This design was run with modified .lib files in place of the original ASAP7 PDK's. Gate delays, capacitances and power were changed (see the excerpt below), so these are not the results of the original ASAP7. The PDK's .lef, .gds and wire RC files are unchanged.

[config.mk]
export PLATFORM = asap7
export DESIGN_NAME = ips2l_pcie_dma_wr_ctrl
export DESIGN_NICKNAME = d
export VERILOG_FILES = /design/src/rtl/ips2l_pcie_dma_wr_ctrl.sv
export SDC_FILE = /design/constraint.sdc
export NUM_CORES = 1
export LEC_CHECK = 0
export BUFFER_PORTS_ARGS = -buffer_cell BUFx2_ASAP7_75t_R
export CAP_MARGIN = 20
export CORE_MARGIN = 0.75
export CORE_UTILIZATION = 30
export CORNER = WC
export CTS_BUF_LIST = BUFx8_ASAP7_75t_R
export CTS_CLUSTER_DIAMETER = 15
export DETAILED_ROUTE_END_ITERATION = 6
export GPL_ROUTABILITY_DRIVEN = 0
export SYNTH_ARGS = -nofsm -noshare
export SYNTH_HDL_FRONTEND = slang
export SYNTH_SLANG_ARGS = --single-unit
export WC_NLDM_LIB_FILES = /design/modified/asap7sc7p5t_AO_RVT_SS_nldm_211120.lib /design/modified/asap7sc7p5t_INVBUF_RVT_SS_nldm_220122.lib /design/modified/asap7sc7p5t_OA_RVT_SS_nldm_211120.lib /design/modified/asap7sc7p5t_SIMPLE_RVT_SS_nldm_211120.lib /design/modified/asap7sc7p5t_SEQ_RVT_SS_nldm_220123.lib
[constraint.sdc]
# times in ps, capacitances in fF
create_clock -name clk -period 1990 [get_ports clk]
set_clock_uncertainty 20 [all_clocks]
set_input_delay 99.5 -clock clk [delete_from_list [all_inputs] [get_ports clk]]
set_output_delay 99.5 -clock clk [all_outputs]
set_load 10 [all_outputs]
[src/rtl/ips2l_pcie_dma_wr_ctrl.sv]
// rtl/ips2l_pcie_dma_wr_ctrl.sv - write-side DMA payload realign and BAR RAM write controller
// Purpose: accepts DW-packed 128-bit TLP payload beats, shifts them to the RAM DW offset
//   given by i_wr_addr[3:2] and writes them into the BAR RAM with per-byte enables.
// Ports:
//   clk, rst                  core clock, asynchronous active-high reset
//   i_wr_en                   rising edge starts a transfer
//   i_wr_length, i_wr_addr    payload length in DW (0 = 1024), byte start address
//   i_wr_data/_vld/_last      payload beat stream; o_wr_data_ready accepts a beat
//   o_wr_busy, o_wr_done      transfer in progress, 1-cycle completion pulse
//   o_len_err                 sticky last-marker mismatch (cleared at next start)
//   o_bar_wr_en/_addr/_data/_be  registered BAR RAM write port
// Optional feature: define DMA_WR_LEN_CHK_EN to check i_wr_data_last against the length.
module ips2l_pcie_dma_wr_ctrl #(
  parameter int ADDR_WIDTH = 9
) (
  input  logic                  clk,
  input  logic                  rst,
  input  logic                  i_wr_en,
  input  logic [9:0]            i_wr_length,
  input  logic [63:0]           i_wr_addr,
  input  logic [127:0]          i_wr_data,
  input  logic                  i_wr_data_vld,
  input  logic                  i_wr_data_last,
  output logic                  o_wr_data_ready,
  output logic                  o_wr_busy,
  output logic                  o_wr_done,
  output logic                  o_len_err,
  output logic                  o_bar_wr_en,
  output logic [ADDR_WIDTH-1:0] o_bar_wr_addr,
  output logic [127:0]          o_bar_wr_data,
  output logic [15:0]           o_bar_wr_be
);

  typedef enum logic [1:0] {S_IDLE, S_WRITE, S_FLUSH, S_DONE} state_t;

  state_t                r_state;
  logic                  r_wr_en_d;
  logic [1:0]            r_pos;
  logic [1:0]            r_rem;
  logic [8:0]            r_in_beats;
  logic [8:0]            r_out_beats;
  logic [8:0]            r_in_cnt;
  logic [8:0]            r_wr_cnt;
  logic [ADDR_WIDTH-1:0] r_addr;
  logic [127:0]          r_residue;

  logic [10:0]  w_len;
  logic [1:0]   w_pos;
  logic [10:0]  w_in_sum;
  logic [10:0]  w_out_sum;
  logic [1:0]   w_rem;
  logic         w_start;
  logic         w_acc;
  logic         w_last_in;
  logic         w_first_wr;
  logic         w_last_wr;
  logic [127:0] w_shl;
  logic [127:0] w_res_n;
  logic [15:0]  w_first_mask;
  logic [15:0]  w_last_mask;
  logic [15:0]  w_be;
  logic         w_unused;

  // Length 0 encodes 1024 DW; all count arithmetic is 11 bits wide so 1024+3+3 cannot overflow.
  assign w_len     = (i_wr_length == 10'd0) ? 11'h400 : {1'b0, i_wr_length};
  assign w_pos     = i_wr_addr[3:2];
  assign w_in_sum  = w_len + 11'd3;
  assign w_out_sum = w_len + {9'd0, w_pos} + 11'd3;
  assign w_rem     = w_len[1:0] + w_pos;

  assign w_start    = (r_state == S_IDLE) && i_wr_en && !r_wr_en_d;
  assign w_acc      = i_wr_data_vld && o_wr_data_ready;
  assign w_last_in  = (r_in_cnt == r_in_beats - 9'd1);
  assign w_first_wr = (r_wr_cnt == 9'd0);
  assign w_last_wr  = (r_wr_cnt == r_out_beats - 9'd1);

  // Lanes shifted past lane 3 are carried as residue into the next RAM word.
  always_comb begin
    w_shl   = i_wr_data;
    w_res_n = 128'd0;
    case (r_pos)
      2'd1: begin
        w_shl   = {i_wr_data[95:0], 32'd0};
        w_res_n = {96'd0, i_wr_data[127:96]};
      end
      2'd2: begin
        w_shl   = {i_wr_data[63:0], 64'd0};
        w_res_n = {64'd0, i_wr_data[127:64]};
      end
      2'd3: begin
        w_shl   = {i_wr_data[31:0], 96'd0};
        w_res_n = {32'd0, i_wr_data[127:32]};
      end
      default: begin
        w_shl   = i_wr_data;
        w_res_n = 128'd0;
      end
    endcase
  end

  always_comb begin
    w_first_mask = 16'hFFFF;
    case (r_pos)
      2'd1:    w_first_mask = 16'hFFF0;
      2'd2:    w_first_mask = 16'hFF00;
      2'd3:    w_first_mask = 16'hF000;
      default: w_first_mask = 16'hFFFF;
    endcase
    w_last_mask = 16'hFFFF;
    case (r_rem)
      2'd1:    w_last_mask = 16'h000F;
      2'd2:    w_last_mask = 16'h00FF;
      2'd3:    w_last_mask = 16'h0FFF;
      default: w_last_mask = 16'hFFFF;
    endcase
    w_be = (w_first_wr ? w_first_mask : 16'hFFFF) & (w_last_wr ? w_last_mask : 16'hFFFF);
  end

`ifdef DMA_WR_LEN_CHK_EN
  assign w_unused = ^{i_wr_addr[63:ADDR_WIDTH+4], i_wr_addr[1:0]};
`else
  assign w_unused = ^{i_wr_addr[63:ADDR_WIDTH+4], i_wr_addr[1:0], i_wr_data_last};
`endif

  always_ff @(posedge clk or posedge rst) begin
    if (rst) begin
      r_state         <= S_IDLE;
      r_wr_en_d       <= 1'b0;
      r_pos           <= 2'd0;
      r_rem           <= 2'd0;
      r_in_beats      <= 9'd0;
      r_out_beats     <= 9'd0;
      r_in_cnt        <= 9'd0;
      r_wr_cnt        <= 9'd0;
      r_addr          <= '0;
      r_residue       <= 128'd0;
      o_wr_data_ready <= 1'b0;
      o_wr_busy       <= 1'b0;
      o_wr_done       <= 1'b0;
      o_len_err       <= 1'b0;
      o_bar_wr_en     <= 1'b0;
      o_bar_wr_addr   <= '0;
      o_bar_wr_data   <= 128'd0;
      o_bar_wr_be     <= 16'd0;
    end else begin
      r_wr_en_d   <= i_wr_en;
      o_bar_wr_en <= 1'b0;
      o_wr_done   <= 1'b0;
      case (r_state)
        S_IDLE: begin
          if (w_start) begin
            r_pos           <= w_pos;
            r_rem           <= w_rem;
            r_in_beats      <= w_in_sum[10:2];
            r_out_beats     <= w_out_sum[10:2];
            r_in_cnt        <= 9'd0;
            r_wr_cnt        <= 9'd0;
            r_addr          <= i_wr_addr[ADDR_WIDTH+3:4];
            r_residue       <= 128'd0;
            o_len_err       <= 1'b0;
            o_wr_data_ready <= 1'b1;
            o_wr_busy       <= 1'b1;
            r_state         <= S_WRITE;
          end
        end
        S_WRITE: begin
          if (w_acc) begin
            o_bar_wr_en   <= 1'b1;
            o_bar_wr_addr <= r_addr;
            o_bar_wr_data <= w_shl | r_residue;
            o_bar_wr_be   <= w_be;
            r_addr        <= r_addr + 1'b1;
            r_wr_cnt      <= r_wr_cnt + 9'd1;
            r_in_cnt      <= r_in_cnt + 9'd1;
            r_residue     <= w_res_n;
`ifdef DMA_WR_LEN_CHK_EN
            if (i_wr_data_last != w_last_in) begin
              o_len_err <= 1'b1;
            end
`endif
            if (w_last_in) begin
              o_wr_data_ready <= 1'b0;
              r_state         <= (r_out_beats > r_in_beats) ? S_FLUSH : S_DONE;
            end
          end
        end
        S_FLUSH: begin
          // Trailing lanes of the final input beat spill into one extra RAM word.
          o_bar_wr_en   <= 1'b1;
          o_bar_wr_addr <= r_addr;
          o_bar_wr_data <= r_residue;
          o_bar_wr_be   <= w_be;
          r_addr        <= r_addr + 1'b1;
          r_wr_cnt      <= r_wr_cnt + 9'd1;
          r_state       <= S_DONE;
        end
        default: begin
          o_wr_done <= 1'b1;
          o_wr_busy <= 1'b0;
          r_state   <= S_IDLE;
        end
      endcase
    end
  end

endmodule
[asap7_excerpts/config.mk]
# Some lines of asap7/config.mk
# The design's config.mk overrides what is set with ?=.
export DONT_USE_CELLS          = *x1p*_ASAP7* *xp*_ASAP7*
export DONT_USE_CELLS          += SDF* ICG*
export IO_PLACER_H             ?= M4
export IO_PLACER_V             ?= M5
export MIN_ROUTING_LAYER       ?= M2
export MIN_CLK_ROUTING_LAYER   ?= M4
export MAX_ROUTING_LAYER       ?= M7
[asap7_excerpts/tech.lef]
# Some lines of asap7/lef/asap7_tech_1x_201209.lef
LAYER M1
  TYPE ROUTING ;
  DIRECTION VERTICAL ;
  PITCH 0.036 ;
  WIDTH 0.018 ;
END M1
LAYER M2
  TYPE ROUTING ;
  DIRECTION HORIZONTAL ;
  WIDTH 0.018 ;
  PITCH 0.045 0.036 ;
END M2
LAYER M3
  TYPE ROUTING ;
  DIRECTION VERTICAL ;
  PITCH 0.036 ;
  WIDTH 0.018 ;
END M3
LAYER M4
  TYPE ROUTING ;
  DIRECTION HORIZONTAL ;
  PITCH 0.048 ;
  WIDTH 0.024 ;
END M4
LAYER M5
  TYPE ROUTING ;
  DIRECTION VERTICAL ;
  PITCH 0.048 ;
  WIDTH 0.024 ;
END M5
LAYER M6
  TYPE ROUTING ;
  DIRECTION HORIZONTAL ;
  PITCH 0.064 ;
  WIDTH 0.032 ;
END M6
LAYER M7
  TYPE ROUTING ;
  DIRECTION VERTICAL ;
  PITCH 0.064 ;
  WIDTH 0.032 ;
  TYPE ROUTING ;
  DIRECTION VERTICAL ;
END M7
# Some lines of asap7/lef/asap7sc7p5t_28_R_1x_220121a.lef
SITE asap7sc7p5t
  CLASS CORE ;
  SIZE 0.054 BY 0.270 ;
END asap7sc7p5t
[asap7_excerpts/setRC.tcl]
# Some lines of asap7/setRC.tcl
# Resistance in kohm and capacitance in fF, per um of wire. Final timing uses extracted values instead.
set_layer_rc -layer M2 -resistance 4.62311E-02 -capacitance 1.84542E-01
set_layer_rc -layer M3 -resistance 3.63251E-02 -capacitance 1.53955E-01
set_layer_rc -layer M4 -resistance 2.03083E-02 -capacitance 1.89434E-01
set_layer_rc -layer M5 -resistance 1.93005E-02 -capacitance 1.71593E-01
set_layer_rc -layer M6 -resistance 1.18619E-02 -capacitance 1.76146E-01
set_layer_rc -layer M7 -resistance 1.25311E-02 -capacitance 1.47030E-01
set_wire_rc -signal -resistance 3.23151E-02 -capacitance 1.73323E-01
set_wire_rc -clock -resistance 5.13971E-02 -capacitance 1.44549E-01
[asap7_excerpts/modified/cells.lib]
/* modified .lib (not the original values) */
/* Excerpt of the modified library that the flow read. Cells: for some kinds of gate, the type with
   the most instances after synthesis (run 1). Some cells of the worst setup path after synthesis
   (run 1) are included. Some of that path's arcs have their delay table, with only the index points
   near the path's slews and loads. Where several tables fit an arc's edges, the slowest sets its
   delay; tables that set no delay on this path are left out. The other tables are samples, cut to
   their first index points. Units and nominal conditions, the same in each file, are given once.
   Everything else is left out. */
/* /design/modified/asap7sc7p5t_AO_RVT_SS_nldm_211120.lib (modified) */
library (asap7sc7p5t_AO_RVT_SS_nldm_211120) {
  delay_model : table_lookup;
  capacitive_load_unit (1,ff);
  leakage_power_unit : "1pW";
  time_unit : "1ps";
  voltage_unit : "1V";
  nom_voltage : 0.63;
  lu_table_template (delay_template_7x7_x1) {
    variable_1 : input_net_transition;
    variable_2 : total_output_net_capacitance;
  }
  power_lut_template (power_template_7x7_x1) {
    variable_1 : input_transition_time;
    variable_2 : total_output_net_capacitance;
  }
  cell (AO21x1_ASAP7_75t_R) {
    area : 0.08748;
    leakage_power () {
      value : 1627.48;
    }
    pin (Y) {
      direction : output;
      function : "(A1 * A2) + (B)";
      timing () {
        related_pin : "A1";
        timing_sense : positive_unate;
        timing_type : combinational;
        cell_rise (delay_template_7x7_x1) {
          index_1 ("5, 10, 20");
          index_2 ("0.72, 1.44");
          values ( \
            "17.1713, 20.8252", \
            "18.05, 21.7061", \
            "19.7495, 23.3818" \
          );
        }
      }
      internal_power () {
        related_pin : "B";
        when : "(!A1 * !A2)";
        rise_power (power_template_7x7_x1) {
          index_1 ("5, 10");
          index_2 ("0.72, 1.44, 2.88");
          values ( \
            "0.1222, 0.126208, 0.129272", \
            "0.11866, 0.122824, 0.126177" \
          );
        }
      }
    }
    pin (A1) {
      direction : input;
      capacitance : 0.44762;
      rise_capacitance : 0.44762;
      fall_capacitance : 0.441142;
    }
    pin (A2) {
      direction : input;
      capacitance : 0.459579;
      rise_capacitance : 0.459372;
      fall_capacitance : 0.459579;
    }
    pin (B) {
      direction : input;
      capacitance : 0.460353;
      rise_capacitance : 0.457047;
      fall_capacitance : 0.460353;
    }
  }
}
/* /design/modified/asap7sc7p5t_INVBUF_RVT_SS_nldm_220122.lib (modified) */
library (asap7sc7p5t_INVBUF_RVT_SS_nldm_211120) {
  lu_table_template (delay_template_7x7_x1) {
    variable_1 : input_net_transition;
    variable_2 : total_output_net_capacitance;
  }
  cell (BUFx2_ASAP7_75t_R) {
    area : 0.0729;
    leakage_power () {
      value : 3017.44;
    }
    pin (Y) {
      direction : output;
      function : "A";
      timing () {
        related_pin : "A";
        timing_sense : positive_unate;
        timing_type : combinational;
        cell_rise (delay_template_7x7_x1) {
          index_1 ("5, 10");
          index_2 ("1.44, 2.88");
          values ( \
            "25.3834, 30.893", \
            "27.3564, 32.8906" \
          );
        }
      }
    }
    pin (A) {
      direction : input;
      capacitance : 0.5065;
      rise_capacitance : 0.5065;
      fall_capacitance : 0.506375;
    }
  }
  cell (INVx1_ASAP7_75t_R) {
    area : 0.04374;
    leakage_power () {
      value : 735.444;
    }
    pin (Y) {
      direction : output;
      function : "!A";
      timing () {
        related_pin : "A";
        timing_sense : negative_unate;
        timing_type : combinational;
        cell_rise (delay_template_7x7_x1) {
          index_1 ("20, 40");
          index_2 ("0.72, 1.44");
          values ( \
            "16.731, 22.0317", \
            "22.1845, 29.5088" \
          );
        }
      }
    }
    pin (A) {
      direction : input;
      capacitance : 0.567191;
      rise_capacitance : 0.567191;
      fall_capacitance : 0.56655;
    }
  }
}
/* /design/modified/asap7sc7p5t_OA_RVT_SS_nldm_211120.lib (modified) */
library (asap7sc7p5t_OA_RVT_SS_nldm_211120) {
  lu_table_template (delay_template_7x7_x1) {
    variable_1 : input_net_transition;
    variable_2 : total_output_net_capacitance;
  }
  power_lut_template (power_template_7x7_x1) {
    variable_1 : input_transition_time;
    variable_2 : total_output_net_capacitance;
  }
  cell (OA21x2_ASAP7_75t_R) {
    area : 0.10206;
    leakage_power () {
      value : 3693.61;
    }
    pin (Y) {
      direction : output;
      function : "(A1 * B) + (A2 * B)";
      timing () {
        related_pin : "A2";
        timing_sense : positive_unate;
        timing_type : combinational;
        cell_rise (delay_template_7x7_x1) {
          index_1 ("10, 20");
          index_2 ("1.44, 2.88");
          values ( \
            "28.3354, 33.6178", \
            "31.3262, 36.5549" \
          );
        }
      }
      internal_power () {
        related_pin : "B";
        when : "(!A1 * A2)";
        rise_power (power_template_7x7_x1) {
          index_1 ("5, 10, 20");
          index_2 ("1.44, 2.88, 5.76");
          values ( \
            "0.136277, 0.142264, 0.147842", \
            "0.134371, 0.140146, 0.14582", \
            "0.13115, 0.13638, 0.142046" \
          );
        }
      }
    }
    pin (A1) {
      direction : input;
      capacitance : 0.579696;
      rise_capacitance : 0.574414;
      fall_capacitance : 0.579696;
    }
    pin (A2) {
      direction : input;
      capacitance : 0.613504;
      rise_capacitance : 0.613504;
      fall_capacitance : 0.612624;
    }
    pin (B) {
      direction : input;
      capacitance : 0.600717;
      rise_capacitance : 0.600717;
      fall_capacitance : 0.593868;
    }
  }
}
/* /design/modified/asap7sc7p5t_SIMPLE_RVT_SS_nldm_211120.lib (modified) */
library (asap7sc7p5t_SIMPLE_RVT_SS_nldm_211120) {
  lu_table_template (delay_template_7x7_x1) {
    variable_1 : input_net_transition;
    variable_2 : total_output_net_capacitance;
  }
  cell (AND2x2_ASAP7_75t_R) {
    area : 0.08748;
    pin (Y) {
      direction : output;
      function : "(A * B)";
      timing () {
        related_pin : "B";
        timing_sense : positive_unate;
        timing_type : combinational;
        cell_rise (delay_template_7x7_x1) {
          index_1 ("10, 20, 40");
          index_2 ("1.44, 2.88");
          values ( \
            "28.1601, 33.5581", \
            "31.2193, 36.6025", \
            "37.1968, 42.558" \
          );
        }
      }
    }
    pin (A) {
      direction : input;
      capacitance : 0.389322;
      rise_capacitance : 0.389322;
      fall_capacitance : 0.380324;
    }
    pin (B) {
      direction : input;
      capacitance : 0.426638;
      rise_capacitance : 0.426203;
      fall_capacitance : 0.426638;
    }
  }
  cell (AND3x1_ASAP7_75t_R) {
    area : 0.08748;
    leakage_power () {
      value : 2050.61;
    }
    pin (Y) {
      direction : output;
      function : "(A * B * C)";
      timing () {
        related_pin : "C";
        timing_sense : positive_unate;
        timing_type : combinational;
        cell_rise (delay_template_7x7_x1) {
          index_1 ("10, 20, 40, 80");
          index_2 ("1.44, 2.88, 5.76");
          values ( \
            "39.2136, 48.9481, 66.9648", \
            "41.1621, 50.8924, 68.9218", \
            "44.7704, 54.4808, 72.5125", \
            "50.7292, 60.7, 78.9227" \
          );
        }
      }
    }
    pin (A) {
      direction : input;
      capacitance : 0.477341;
      rise_capacitance : 0.47593;
      fall_capacitance : 0.477341;
    }
    pin (B) {
      direction : input;
      capacitance : 0.444686;
      rise_capacitance : 0.444686;
      fall_capacitance : 0.436726;
    }
    pin (C) {
      direction : input;
      capacitance : 0.443998;
      rise_capacitance : 0.443998;
      fall_capacitance : 0.434501;
    }
  }
  cell (FAx1_ASAP7_75t_R) {
    area : 0.20412;
    pin (CON) {
      direction : output;
      function : "(!A * !B) + (!A * !CI) + (!B * !CI)";
      timing () {
        related_pin : "B";
        timing_sense : negative_unate;
        timing_type : combinational;
        when : "(A * !CI)";
        cell_fall (delay_template_7x7_x1) {
          index_1 ("5, 10, 20, 40");
          index_2 ("0.72, 1.44, 2.88");
          values ( \
            "16.1703, 20.8634, 30.0926", \
            "17.2328, 21.9585, 31.1964", \
            "19.568, 24.3338, 33.5243", \
            "24.3762, 29.2033, 38.4962" \
          );
        }
      }
    }
    pin (SN) {
      direction : output;
      function : "(A * B * !CI) + (A * !B * CI) + (!A * B * CI) + (!A * !B * !CI)";
    }
    pin (A) {
      direction : input;
      capacitance : 1.46284;
      rise_capacitance : 1.46284;
      fall_capacitance : 1.45996;
    }
    pin (B) {
      direction : input;
      capacitance : 1.6006;
      rise_capacitance : 1.59971;
      fall_capacitance : 1.6006;
    }
    pin (CI) {
      direction : input;
      capacitance : 1.21461;
      rise_capacitance : 1.2106;
      fall_capacitance : 1.21461;
    }
  }
  cell (MAJx2_ASAP7_75t_R) {
    area : 0.13122;
    leakage_power () {
      value : 3847.63;
    }
    pin (Y) {
      direction : output;
      function : "(A * B) + (A * C) + (B * C)";
    }
    pin (A) {
      direction : input;
      capacitance : 0.483616;
      rise_capacitance : 0.483367;
      fall_capacitance : 0.483616;
    }
    pin (B) {
      direction : input;
      capacitance : 0.91022;
      rise_capacitance : 0.902912;
      fall_capacitance : 0.91022;
    }
    pin (C) {
      direction : input;
      capacitance : 0.76788;
      rise_capacitance : 0.76788;
      fall_capacitance : 0.766395;
    }
  }
  cell (NAND2x1_ASAP7_75t_R) {
    area : 0.08748;
    leakage_power () {
      value : 958.706;
    }
    pin (Y) {
      direction : output;
      function : "(!A) + (!B)";
      timing () {
        related_pin : "A";
        timing_sense : negative_unate;
        timing_type : combinational;
        cell_rise (delay_template_7x7_x1) {
          index_1 ("5, 10");
          index_2 ("0.72, 1.44, 2.88");
          values ( \
            "11.0202, 14.5146, 21.3561", \
            "12.2307, 15.7551, 22.625" \
          );
        }
      }
    }
    pin (A) {
      direction : input;
      capacitance : 0.786164;
      rise_capacitance : 0.786164;
      fall_capacitance : 0.758557;
    }
    pin (B) {
      direction : input;
      capacitance : 0.785777;
      rise_capacitance : 0.785699;
      fall_capacitance : 0.785777;
    }
  }
  cell (NOR2x1_ASAP7_75t_R) {
    area : 0.08748;
    leakage_power () {
      value : 1311.95;
    }
    pin (Y) {
      direction : output;
      function : "(!A * !B)";
      timing () {
        related_pin : "A";
        timing_sense : negative_unate;
        timing_type : combinational;
        cell_rise (delay_template_7x7_x1) {
          index_1 ("5, 10");
          index_2 ("0.72, 1.44");
          values ( \
            "11.9924, 15.9915", \
            "13.396, 17.4248" \
          );
        }
      }
    }
    pin (A) {
      direction : input;
      capacitance : 0.977813;
      rise_capacitance : 0.949616;
      fall_capacitance : 0.977813;
    }
    pin (B) {
      direction : input;
      capacitance : 0.99388;
      rise_capacitance : 0.99388;
      fall_capacitance : 0.992088;
    }
  }
  cell (OR3x1_ASAP7_75t_R) {
    area : 0.08748;
    leakage_power () {
      value : 1081.57;
    }
    pin (Y) {
      direction : output;
      function : "(A) + (B) + (C)";
      timing () {
        related_pin : "A";
        timing_sense : positive_unate;
        timing_type : combinational;
        cell_rise (delay_template_7x7_x1) {
          index_1 ("5, 10");
          index_2 ("0.72, 1.44");
          values ( \
            "14.8231, 18.5783", \
            "16.1669, 19.9406" \
          );
        }
      }
    }
    pin (A) {
      direction : input;
      capacitance : 0.554671;
      rise_capacitance : 0.554671;
      fall_capacitance : 0.553923;
    }
    pin (B) {
      direction : input;
      capacitance : 0.516012;
      rise_capacitance : 0.509352;
      fall_capacitance : 0.516012;
    }
    pin (C) {
      direction : input;
      capacitance : 0.516538;
      rise_capacitance : 0.507515;
      fall_capacitance : 0.516538;
    }
  }
  cell (TIEHIx1_ASAP7_75t_R) {
    area : 0.04374;
    leakage_power () {
      value : 1.38808;
    }
    pin (H) {
      direction : output;
      function : "1";
    }
  }
  cell (XNOR2x2_ASAP7_75t_R) {
    area : 0.16038;
    leakage_power () {
      value : 3411.16;
    }
    pin (Y) {
      direction : output;
      function : "(A * B) + (!A * !B)";
      timing () {
        related_pin : "A";
        timing_sense : negative_unate;
        timing_type : combinational;
        when : "!B";
        cell_rise (delay_template_7x7_x1) {
          index_1 ("5, 10, 20");
          index_2 ("1.44, 2.88, 5.76");
          values ( \
            "34.3797, 38.5189, 46.1246", \
            "35.4412, 39.5805, 47.1869", \
            "37.4173, 41.5639, 49.1808" \
          );
        }
      }
    }
    pin (A) {
      direction : input;
      capacitance : 0.703709;
      rise_capacitance : 0.703074;
      fall_capacitance : 0.703709;
    }
    pin (B) {
      direction : input;
      capacitance : 0.669857;
      rise_capacitance : 0.669857;
      fall_capacitance : 0.603445;
    }
  }
  cell (XOR2x2_ASAP7_75t_R) {
    area : 0.16038;
    pin (Y) {
      direction : output;
      function : "(A * !B) + (!A * B)";
      timing () {
        related_pin : "B";
        timing_sense : positive_unate;
        timing_type : combinational;
        when : "!A";
        cell_rise (delay_template_7x7_x1) {
          index_1 ("5, 10, 20");
          index_2 ("1.44, 2.88");
          values ( \
            "26.2474, 31.0096", \
            "27.3579, 32.1146", \
            "29.3667, 34.1067" \
          );
        }
      }
    }
    pin (A) {
      direction : input;
      capacitance : 0.660859;
      rise_capacitance : 0.611135;
      fall_capacitance : 0.660859;
    }
    pin (B) {
      direction : input;
      capacitance : 0.702902;
      rise_capacitance : 0.702902;
      fall_capacitance : 0.696659;
    }
  }
}
/* /design/modified/asap7sc7p5t_SEQ_RVT_SS_nldm_220123.lib (modified) */
library (asap7sc7p5t_SEQ_RVT_SS_nldm_220123) {
  lu_table_template (delay_template_7x7) {
    variable_1 : input_net_transition;
    variable_2 : total_output_net_capacitance;
  }
  power_lut_template (passive_power_template_7x1) {
    variable_1 : input_transition_time;
  }
  cell (DFFASRHQNx1_ASAP7_75t_R) {
    area : 0.37908;
    leakage_power () {
      value : 3844.21;
    }
    pin (QN) {
      direction : output;
      function : "IQN";
      timing () {
        related_pin : "CLK";
        timing_sense : non_unate;
        timing_type : rising_edge;
        cell_rise (delay_template_7x7) {
          index_1 ("5, 10");
          index_2 ("0.72, 1.44, 2.88");
          values ( \
            "70.8864, 78.5294, 91.2029", \
            "72.6179, 80.2747, 92.9446" \
          );
        }
      }
    }
    pin (CLK) {
      direction : input;
      capacitance : 0.381904;
      rise_capacitance : 0.381904;
      fall_capacitance : 0.381388;
      internal_power () {
        when : "(!D * !RESETN * !SETN * !QN)";
        rise_power (passive_power_template_7x1) {
          index_1 ("5, 10, 20");
          values ( \
            "0.271703, 0.269691, 0.266504" \
          );
        }
      }
    }
    pin (D) {
      direction : input;
      capacitance : 0.464474;
      rise_capacitance : 0.464474;
      fall_capacitance : 0.45909;
    }
    pin (RESETN) {
      direction : input;
      capacitance : 0.619542;
      rise_capacitance : 0.619542;
      fall_capacitance : 0.616938;
    }
    pin (SETN) {
      direction : input;
      capacitance : 0.903241;
      rise_capacitance : 0.903241;
      fall_capacitance : 0.902792;
    }
    ff (IQN,IQNN) {
      clear : "!SETN";
      clocked_on : "CLK";
      next_state : "!D";
      preset : "!RESETN";
    }
  }
}
Results with the modified .lib:
Cells and area after synthesis (run 1), for the excerpt's cell types.
Cells by type: INVx1 (count 312, area of all instances 13.647 um2); DFFASRHQNx1 (count 293, area of all instances 111.070 um2); AO21x1 (count 167, area of all instances 14.609 um2); OA21x2 (count 158, area of all instances 16.125 um2); BUFx2 (count 151, area of all instances 11.008 um2); AND3x1 (count 87, area of all instances 7.611 um2); NAND2x1 (count 83, area of all instances 7.261 um2); NOR2x1 (count 78, area of all instances 6.823 um2); OR3x1 (count 67, area of all instances 5.861 um2); AND2x2 (count 64, area of all instances 5.599 um2); XNOR2x2 (count 24, area of all instances 3.849 um2); XOR2x2 (count 24, area of all instances 3.849 um2); MAJx2 (count 2, area of all instances 0.262 um2); FAx1 (count 1, area of all instances 0.204 um2); TIEHIx1 (count 1, area of all instances 0.044 um2); types not in the excerpt (26) (count 361, area of all instances 44.454 um2); all cells (count 1873, area of all instances 252.278 um2).

Slew, load and delay along the worst setup path after synthesis (run 1). No wires, ideal clock.

Path kind: input-to-reg. Input arrival: 99.5 ps.

Arc by arc: XNOR2x2 (arc A->Y, edge in and out fall->rise, slew at the input 0.0 ps, load 1.30 fF, cell delay 32.9 ps); OA21x2 (arc B->Y, edge in and out rise->rise, slew at the input 14.8 ps, load 1.60 fF, cell delay 31.5 ps); FAx1 (arc B->CON, edge in and out rise->fall, slew at the input 18.5 ps, load 1.17 fF, cell delay 22.2 ps); INVx1 (arc A->Y, edge in and out fall->rise, slew at the input 29.8 ps, load 0.43 fF, cell delay 16.8 ps); AND2x2 (arc B->Y, edge in and out rise->rise, slew at the input 18.2 ps, load 1.92 fF, cell delay 32.5 ps); AND3x1 (arc C->Y, edge in and out rise->rise, slew at the input 20.7 ps, load 2.49 fF, cell delay 48.4 ps); AND3x1 (arc C->Y, edge in and out rise->rise, slew at the input 41.8 ps, load 2.29 fF, cell delay 50.8 ps); AND2x2 (arc B->Y, edge in and out rise->rise, slew at the input 39.5 ps, load 1.49 fF, cell delay 37.2 ps); XOR2x2 (arc B->Y, edge in and out rise->rise, slew at the input 18.4 ps, load 0.61 fF, cell delay 26.3 ps); OA21x2 (arc A2->Y, edge in and out rise->rise, slew at the input 11.4 ps, load 0.46 fF, cell delay 25.2 ps).

Data arrival time: 423.3 ps. Data required time: 1938.4 ps. Path slack: 1515.1 ps.

Results with the modified .lib:
==> results of run 1 <==
[logic make-up after synthesis]
logic type / count (synthesis)
other: 2
AND/OR/NAND/NOR: 411
XOR/XNOR: 50
AO/OA/AOI/OAI: 642
buffers and inverters: 472
flip-flops: 293
adder cells (fa/ha/maj): 3
[per-stage QoR]
stage	utilization	cell area, um2	instances	hold WS, ps
floorplan	-	265	2165	48.6
global placement	0.342	286	2608	51.5
detailed placement	0.342	286	2608	51.8
CTS	0.359	300	2739	0.0321
global route	0.360	301	2746	0.125
finish	0.360	301	2746	6.69
[sequential cells by signal, summed over array words and instances, names as in the netlist, 2 cells and up]
signal,count
r_in_beats,9
r_pos,2
o_bar_wr_data,128
r_state,2
r_addr,9
o_bar_wr_addr,9
r_rem,2
r_residue,96
r_wr_cnt,9
o_bar_wr_be,4
r_in_cnt,9
r_out_beats,9
[cells in the mapped netlist (all sizes together)]
cell type	number
AO21	167
OR2	9
TIELO	1
AOI21	46
OAI21	20
OR3	67
AND5	3
BUF	159
XNOR2	26
XOR2	24
OR5	1
OA211	102
AO32	56
AND4	7
DFFASRHQN	293
OR4	9
FA	1
NOR2	78
NOR3	1
OA31	1
OA222	1
AO221	76
INV	313
AND2	64
AND3	88
AOI22	3
AOI211	1
OA21	158
TIEHI	1
MAJ	2
AO22	11
NAND2	84
[area by class of cell]
class,count,area (um2)
clock inverter,19,1.14
clock buffer,48,8.40
multi-input combinational,1106,116
fill,4007,535
tie,294,12.9
sequential,293,111
tap,268,7.81
timing repair buffer,405,30.2
inverter,313,13.8
[worst paths after layout]
| check | to | slack (ps) | cells past startpoint |
|---|---|---|---|
| setup reg to reg | o_bar_wr_data[21] | 1133 | 8 |
| max in group asynchronous | r_residue[4] | 1553 | 5 |
| hold / removal | o_bar_wr_data[55] | 7 | 3 |
| min in group clk | r_residue[44] | 8 | 3 |
| hold reg to reg | o_bar_wr_data[18] | 51 | 1 |
| setup / recovery | o_bar_wr_data[21] | 1133 | 8 |
[per-layer routing]
| layer | vias to the layer above | part of all wire |
|---|---|---|
| M7 | - | 0 |
| M6 | 0 | 0 |
| M5 | 0 | 0.039 |
| M4 | 315 | 0.14 |
| M3 | 1857 | 0.47 |
| M2 | 11700 | 0.36 |
| M1 | 7257 | - |
[critical path: stages, from the launching register on]
cell	delay (ps)
DFFASRHQNx1	134
INVx2	47
OR4x1	42
AND2x2	106
INVx3	103
BUFx5	120
BUFx2	123
OA211x2	88
AOI21x1	13
[power by group through the flow]
stage | logic [mW] | clock network [mW] | registers (mW)
3_3_place_gp | 0.648 | 0 | 0.345
4_1_cts | 0.656 | 0.162 | 0.342
2_1_floorplan | 0.558 | 0 | 0.339
3_5_place_dp | 0.652 | 0 | 0.346
5_1_grt | 0.680 | 0.167 | 0.346
6_report | 0.657 | 0.160 | 0.342
==> results.yml, run 1 <==
pwr:
  leakagePower_nw: 3350
  p_clk_frac: 0.138
  powerDensity_nw_per_um2: 3850
  pwr-share-comb: 0.567
  switching_share: 0.384
  internal_power_mw: 0.711
  p_seq_frac: 0.295
  p_switching_mw: 0.445
  power_mw: 1.16
  ir_worst_vdd_uv: 1130
floorplanning:
  coreArea_um2: 836
  floorplan.initialDensity: 0.302
  die_h_um: 30.5
  rows: 107
  die_width_um: 30.5
  io_pins: 365
  dieArea_um2: 930
grt:
  grt_usage: 0.0974
  gr-usage-m3: 0.190
  use_m2: 0.232
  grt.overflow.total: 0
  first_global_vias: 18800
  grt_max_degree: 106
  grt_pass1_wl_um: 11200
  busiest_layer: "M2"
  gr-usage-m4: 0.0310
cells_and_area:
  syn_to_final_growth_pct: 19.3
  nNetsFinal: 2661
  drive_gt1_frac: 0.347
  final_common_cell: "BUFx2"
  final_cell_mix: "BUFx2 (388), INVx1 (317), DFFASRHQNx1 (293), TIEHIx1 (293), AO21x1 (167)"
  n_antenna_cell: 0
clocking:
  cts-resized-gates: 0
  htreeDepth: 2
  clock_latency_ps: 130
  cts_hold_buf: 64
  cts-root-buf: "BUFx8"
  clockBufferDepth: 3
  cts_buffers: 40
  clk_pin_slew_worst_paths_ps: 21
  cts_tree: "done"
  clock_sinks: 293
  cts_setup_buffers: 0
timing:
  max_freq_mhz: 1170
  slew_headroom: 0.206
  setup_slack_ps: 1133
  min_period_ps: 857
  rsz0062_at_grt: "false"
  period_share: 0.431
  slew_viol_final: 0
  setup_viol: 0
  fin_tns_setup_ps: 0
  worstMarginPinSlew_ps: 254
  finalHoldViolations: 0
synthesis:
  synthSimpleGateAreaFrac: 0.145
  synth_top_area_frac: 0.440
  postSynthCellCount: 1873
  synth_area_leaders: "DFFASRHQNx1 (44%), OA21x2 (6.4%), AO21x1 (5.8%)"
  synth-compound-area-share: 0.279
  synth-adder-area-share: 0.00185
  ys_seq_elements: 293
  yosys_warnings: 1
  synth_seq_area_share: 0.440
  synth_comb_area_leader: "compound AO/OA/AOI/OAI gates"
  synth-xor-area-share: 0.0319
  syn_avg_cell_area_um2: 0.135
  syn-cell-area_um2: 252
  yosysTopAreaCell: "DFFASRHQNx1"
  synth_cell_types: 41
setup_path:
  worstReg2RegStart: "r_state[1]"
  crit_fanout: 63
  critical_path.startpoint: "r_state[1]"
  worstSetupEndpointType: "flip-flop"
  start_kind: "flip-flop"
  worstSetupPathType: "flip-flop to flip-flop"
  critPathRequiredTime_ps: 2064
  cp_data_arrival_time_ps: 931
route:
  wire_per_inst_um: 2.83
  first_pass_iters: 5
  remaining_drc_errors: 0
  detail-route-antenna-nets: 0
  vias: 21100
  avgViaCountPerCell: 7.69
  wl_m2_um: 2790
  drtIter0Drc: 618
  dr_wl_m3_um: 3610
  wirelength_um: 7770
  m4_length_um: 1050
job:
  drv_cap: 0
run_status:
  status: "complete, no violations"
place:
  port_buffers: 309
  dp_hpwl_um: 5020
  preCtsSetupSlack_ps: 1134
min_path:
  hold_class: "input pin to async pin"
Note: power is estimated with default switching activity, not from simulation.
==> inputs of run 2 (changes only) <==
--- a/config.mk
+++ b/config.mk
@@ -5,6 +5,7 @@
 export SDC_FILE = /design/constraint.sdc
 export NUM_CORES = 1
 export LEC_CHECK = 0
+export ABC_AREA = 1
 export BUFFER_PORTS_ARGS = -buffer_cell BUFx2_ASAP7_75t_R
 export CAP_MARGIN = 20
 export CORE_MARGIN = 0.75
==> constraint.sdc (replaced) <==
# times in ps, capacitances in fF
create_clock -name clk -period 795 [get_ports clk]
set_clock_uncertainty 20 [all_clocks]
set_input_delay 39.75 -clock clk [delete_from_list [all_inputs] [get_ports clk]]
set_output_delay 39.75 -clock clk [all_outputs]
set_load 10 [all_outputs]
Results with the modified .lib:
==> run 2 against run 1 <==
Against the previous run:
- utilization is 4.6 points higher
- global-route usage is 0.39 points higher
- die area is 1.6% lower
- sequential share of layout area is 3.6 points lower
- power grew to 2.8 times the previous value
- first-iteration DRC count is 5.5% lower
- combinational power grew to 3.0 times the previous value
- largest power group unchanged
- setup slack worse by 1000 ps
==> results.yml, run 2 <==
run_status:
  status: "complete, no violations"
grt:
  grt_usage: 0.101
  grt_pass1_wl_um: 11800
  grt.overflow.total: 0
  first_global_vias: 20900
  grt_max_degree: 87
timing:
  setup_viol: 0
  rsz0062_at_grt: "false"
  period_share: 0.844
  fin_tns_setup_ps: 0
  worstMarginPinSlew_ps: 301
  min_period_ps: 671
  finalHoldViolations: 0
  setup_slack_ps: 124
  max_freq_mhz: 1490
  slew_headroom: 0.0597
  slew_viol_final: 0
  whs_ps: 6.78
synthesis:
  syn_avg_cell_area_um2: 0.138
  yosys_warnings: 1
  synth_common_cells: "INVx1 (313), DFFASRHQNx1 (293), AO21x1 (249)"
  syn-cell-area_um2: 248
  postSynthCellCount: 1800
  ys_seq_elements: 293
  synth_area_leaders: "DFFASRHQNx1 (45%), AO21x1 (8.8%), AO22x1 (6.2%)"
  synth_top_area_frac: 0.448
  yosysTopAreaCell: "DFFASRHQNx1"
  synth_seq_area_share: 0.448
  yosysMostFrequentCell: "INVx1"
  synth_cell_types: 45
  ys.flop_type: "DFFASRHQNx1"
  synthArstFlopShare: 1.00
pwr:
  power_mw: 3.19
  p_clk_frac: 0.134
  switching_share: 0.371
  pwr-share-comb: 0.623
  powerDensity_nw_per_um2: 9570
  leakagePower_nw: 4080
  internal_power_mw: 2.00
  ir_worst_vdd_uv: 3530
  p_seq_frac: 0.243
  p_switching_mw: 1.18
job:
  drv_cap: 0
cells_and_area:
  ff_latch_area_um2: 111
  final_common_cell: "BUFx2"
  reg.largest.list: "o_bar_wr_data x128, r_residue x96"
  final_cell_area_um2: 333
  nFillCells: 4087
  largest_reg_flops: 128
  drive_gt1_frac: 0.407
  syn_to_final_growth_pct: 34.4
  n_antenna_cell: 0
  multi_input_area_um2: 110
  nNetsFinal: 3100
  final_cells: 3189
  largest_register: "o_bar_wr_data"
  utilization: 0.405
  final_cell_mix: "BUFx2 (888), INVx1 (321), DFFASRHQNx1 (293), TIEHIx1 (293), AO21x1 (249)"
setup_path:
  critPathRequiredTime_ps: 870
  critPathBufInv: 4
  worst_r2r_path_depth: 10
  cp_data_arrival_time_ps: 746
  r2r_slack_ps: 124
  cpMaxStageDelayCell: "DFFASRHQNx1"
  start_kind: "flip-flop"
  crit_fanout: 64
  worstSetupEndpointType: "flip-flop"
  worstReg2RegStart: "r_state[0]"
  max_stage_delay_ps: 155
  crit_path_cell_trace: "INVx5, NAND2x2, AO21x2, AND2x4, NAND2x2, INVx5, BUFx5, AND3x1, BUFx2, AO21x1"
  worstSetupPathType: "flip-flop to flip-flop"
  cpLargestDelayFamily: "buffers and inverters"
  timing.rr.end: "r_residue[64]"
floorplanning:
  coreArea_um2: 822
  die_width_um: 30.3
  io_pins: 365
  dieArea_um2: 915
  rows: 106
  floorplan.initialDensity: 0.302
  die_h_um: 30.3
route:
  first_pass_iters: 4
  remaining_drc_errors: 0
  wire_per_inst_um: 2.49
  avgViaCountPerCell: 7.10
  vias: 22700
  drtIter0Drc: 584
  wirelength_um: 7940
  detail-route-antenna-nets: 0
place:
  preCtsSetupSlack_ps: 148
  port_buffers: 309
  dp_hpwl_um: 4940
  place_inst: 2544
  post_dp_cell_area_um2: 281
min_path:
  hp-start: "i_wr_data[22]"
  worstHoldPathCells: 5
  min_to: "o_bar_wr_data[22]"
  hold_class: "input pin to flip-flop"
clocking:
  clk_pin_slew_worst_paths_ps: 22
  cts_hold_buf: 524
  cts-root-buf: "BUFx8"
  cts-resized-gates: 0
  cts_tree: "done"
  clockBufferDepth: 3
  htreeDepth: 2
  cts_setup_buffers: 0
  clock_latency_ps: 126
  clock_sinks: 293
  cts_buffers: 41
-- run 2: metal layers --
layer,GRT usage,wire length [um],vias to the layer above,share of wire
M1,-,-,8030,-
M2,0.234,2740,12400,0.35
M3,0.202,3760,2019,0.47
M4,0.0359,1160,254,0.15
M5,0.0229,268,2,0.034
M6,0,3,0,0.00038
M7,0,0,-,0
-- run 2: worst register-to-register path, stage by stage (launching register included) --
cell and delay, ps:
DFFASRHQNx1 155, INVx5 37, NAND2x2 25, AO21x2 33, AND2x4 37, NAND2x2 16
INVx5 76, BUFx5 143, AND3x1 53, BUFx2 29, AO21x1 16
-- run 2: cells by family after synthesis --
logic type	count (synthesis)	share of synthesized area
buffers and inverters	468	0.108
xor gates and xnor gates	28	0.0181
other	2	0.000353
adders and majority gates	3	0.00188
and+or+nand+nor	378	0.142
AOI/OAI and AO/OA	628	0.283
DFF	293	0.448
-- run 2: final cells by class --
class | count | share of cell area
inverter | 319 | 0.0431
multi-input combinational | 1037 | 0.330
timing repair buffer | 906 | 0.200
tie | 294 | 0.0386
sequential | 293 | 0.333
clock inverter | 21 | 0.00332
tap | 266 | 0.0233
clock buffer | 53 | 0.0278
-- run 2: worst max-delay path by stage --
stage                     from           endpoint  depth (start not counted)
CTS                 r_state[0]      r_residue[69]                         10
detailed placement  r_state[0]  o_bar_wr_data[36]                          8
global route        r_state[0]      r_residue[64]                         10
finish              r_state[0]      r_residue[64]                         10
floorplan                  rst   o_bar_wr_addr[0]                          1
global placement    r_state[0]  o_bar_wr_data[55]                          9
-- run 2: power groups by stage --
stage	Clock [mW]	Sequential, mW	Combinational, mW
5_1_grt	0.442	0.784	2.06
6_report	0.427	0.776	1.99
2_1_floorplan	0	0.772	1.57
4_1_cts	0.429	0.776	1.97
3_5_place_dp	0	0.784	1.74
3_3_place_gp	0	0.783	1.73
==> inputs of run 3 (changes only) <==
==> constraint.sdc (replaced) <==
# times in ps, capacitances in fF
create_clock -name clk -period 700 [get_ports clk]
set_clock_uncertainty 20 [all_clocks]
set_input_delay 35 -clock clk [delete_from_list [all_inputs] [get_ports clk]]
set_output_delay 35 -clock clk [all_outputs]
set_load 10 [all_outputs]
Results with the modified .lib:
==> run 3 against run 2 <==
Against the previous run:
- register-to-register slack worse by 20 ps
- clock power fell by 3%
- final area increased by 0.25%
- global-route usage shrank 0.14 points
- wire length decreased by 0.64%
- combinational power increased by 14%
- critical path type unchanged
- highest routed layer unchanged
- sequential share of layout area fell by 0.081 points
- largest cell class unchanged
==> results.yml, run 3 (same netlist as run 2, synthesis figures left out) <==
floorplanning:
  die_h_um: 30.3
  floorplan.initialDensity: 0.302
  rows: 106
  die_width_um: 30.3
  io_pins: 365
  coreArea_um2: 822
  dieArea_um2: 915
setup_path:
  worstSetupEndpointType: "flip-flop"
  crit_fanout: 23
  cp_data_arrival_time_ps: 672
  cpMaxStageDelayCell: "BUFx2"
  cp_common_cell: "BUFx2"
  worstSetupPathType: "flip-flop to flip-flop"
  cpLargestDelayFamily: "buffers and inverters"
  start_kind: "flip-flop"
  critPathBufInv: 4
  max_stage_delay_ps: 111
  critPathRequiredTime_ps: 776
  crit_path_cell_trace: "BUFx2, NAND2x1, OR3x1, BUFx2, AO21x1, BUFx2, NOR2x1, BUFx2, AO21x1, AOI21x1"
cells_and_area:
  nFillCells: 4047
  largest_reg_flops: 128
  final_cell_mix: "BUFx2 (913), INVx1 (324), DFFASRHQNx1 (293), TIEHIx1 (293), AO21x1 (249)"
  n_antenna_cell: 0
  final_cell_area_um2: 334
  syn_to_final_growth_pct: 34.8
  final_common_cell: "BUFx2"
  ff_latch_area_um2: 111
  nNetsFinal: 3124
  final_cells: 3208
  multi_input_area_um2: 110
  largest_register: "o_bar_wr_data"
  reg.largest.list: "o_bar_wr_data x128, r_residue x96"
  drive_gt1_frac: 0.410
place:
  dp_hpwl_um: 4920
  port_buffers: 309
  place_inst: 2548
  post_dp_cell_area_um2: 282
timing:
  rsz0062_at_grt: "false"
  fin_tns_setup_ps: 0
  worstMarginPinSlew_ps: 301
  slew_viol_final: 0
  whs_ps: 4.58
  slew_headroom: 0.0596
  max_freq_mhz: 1680
  min_period_ps: 596
  finalHoldViolations: 0
  period_share: 0.851
  setup_viol: 0
grt:
  grt_max_degree: 102
  first_global_vias: 20700
  grt_pass1_wl_um: 11600
  grt_usage: 0.0999
  grt.overflow.total: 0
pwr:
  powerDensity_nw_per_um2: 10700
  pwr-share-comb: 0.637
  p_clk_frac: 0.117
  p_seq_frac: 0.246
  leakagePower_nw: 4080
  internal_power_mw: 2.22
  power_mw: 3.57
  switching_share: 0.376
  ir_worst_vdd_uv: 4450
  p_switching_mw: 1.34
min_path:
  hold_class: "input pin to flip-flop"
run_status:
  status: "complete, no violations"
clocking:
  clock_latency_ps: 128
  cts_buffers: 39
  cts-root-buf: "BUFx8"
  clock_sinks: 293
  htreeDepth: 2
  clk_pin_slew_worst_paths_ps: 24
  cts_tree: "done"
  clockBufferDepth: 3
route:
  vias: 22600
  remaining_drc_errors: 0
  drtIter0Drc: 575
  first_pass_iters: 5
  wire_per_inst_um: 2.46
  detail-route-antenna-nets: 0
  wirelength_um: 7890
  avgViaCountPerCell: 7.03
job:
  drv_cap: 0
run 3: cell count changes in the layout (fill, tap and decap cells not counted), moves of 2 or more:
cell | previous run | this run
BUFx2 | 888 | 913
BUFx3 | 8 | 5
BUFx6f | 5 | 7
BUFx8 | 53 | 43
INVx1 | 321 | 324
run 3: cell type report:
class                      instances  area share
sequential                       293       0.332
tie                              294      0.0385
clock inverter                    25     0.00489
multi-input combinational       1037       0.330
clock buffer                      42      0.0220
inverter                         319      0.0432
tap                              266      0.0232
timing repair buffer             932       0.206
run 3: worst paths after layout:
| check | start | to | slack (ps) | depth (start not counted) |
|---|---|---|---|---|
| worst max-delay path | r_state[0] | r_out_beats[6] | 104 | 10 |
| worst min-delay path | i_wr_addr[3] | r_pos[1] | 5 | 5 |
| worst max register to register | r_state[0] | r_out_beats[6] | 104 | 10 |
| worst min register to register | o_bar_wr_data[53] | o_bar_wr_data[53] | 51 | 1 |
| max in group asynchronous | rst | o_bar_wr_data[49] | 551 | 5 |
| min in group asynchronous | rst | o_bar_wr_be[3] | 33 | 5 |
run 3: repair_timing:
item | CTS | global route
hold buffers | 525 | 68
setup buffers | 0 | 0
hold endpoints to repair | 347 | 50
run 3: power by group through the flow:
stage                     clock network, mW  logic, mW  registers [mW]
after floorplan                           0       1.78           0.876
after global routing                  0.435       2.35           0.888
after CTS                             0.420       2.25           0.878
after detailed placement                  0       1.98           0.889
final                                 0.416       2.27           0.878
after global placement                    0       1.97           0.887
run 3: worst register-to-register path, stage delays in order (launching register included):
cell         delay (ps)
DFFASRHQNx1         107
BUFx2                68
NAND2x1              23
OR3x1                81
BUFx2               112
AO21x1               40
BUFx2                31
NOR2x1               13
BUFx2                31
AO21x1               26
AOI21x1              13
run 3: stage by stage:
step	util	setup WS, ps
finish	0.406	104
global route	0.406	77.6
CTS	0.400	96.6
detailed placement	0.343	131
global placement	0.343	138
floorplan	-	203
run 3: routing by layer:
| metal | vias up | share of wire | GRT usage | wire length, um |
|---|---|---|---|---|
| M1 | 8073 | - | - | - |
| M2 | 12200 | 0.36 | 0.232 | 2820 |
| M3 | 2003 | 0.47 | 0.196 | 3680 |
| M4 | 268 | 0.14 | 0.0385 | 1130 |
| M5 | 2 | 0.033 | 0.0219 | 257 |
| M6 | 0 | 0.00025 | 0 | 2 |
| M7 | - | 0 | 0 | 0 |
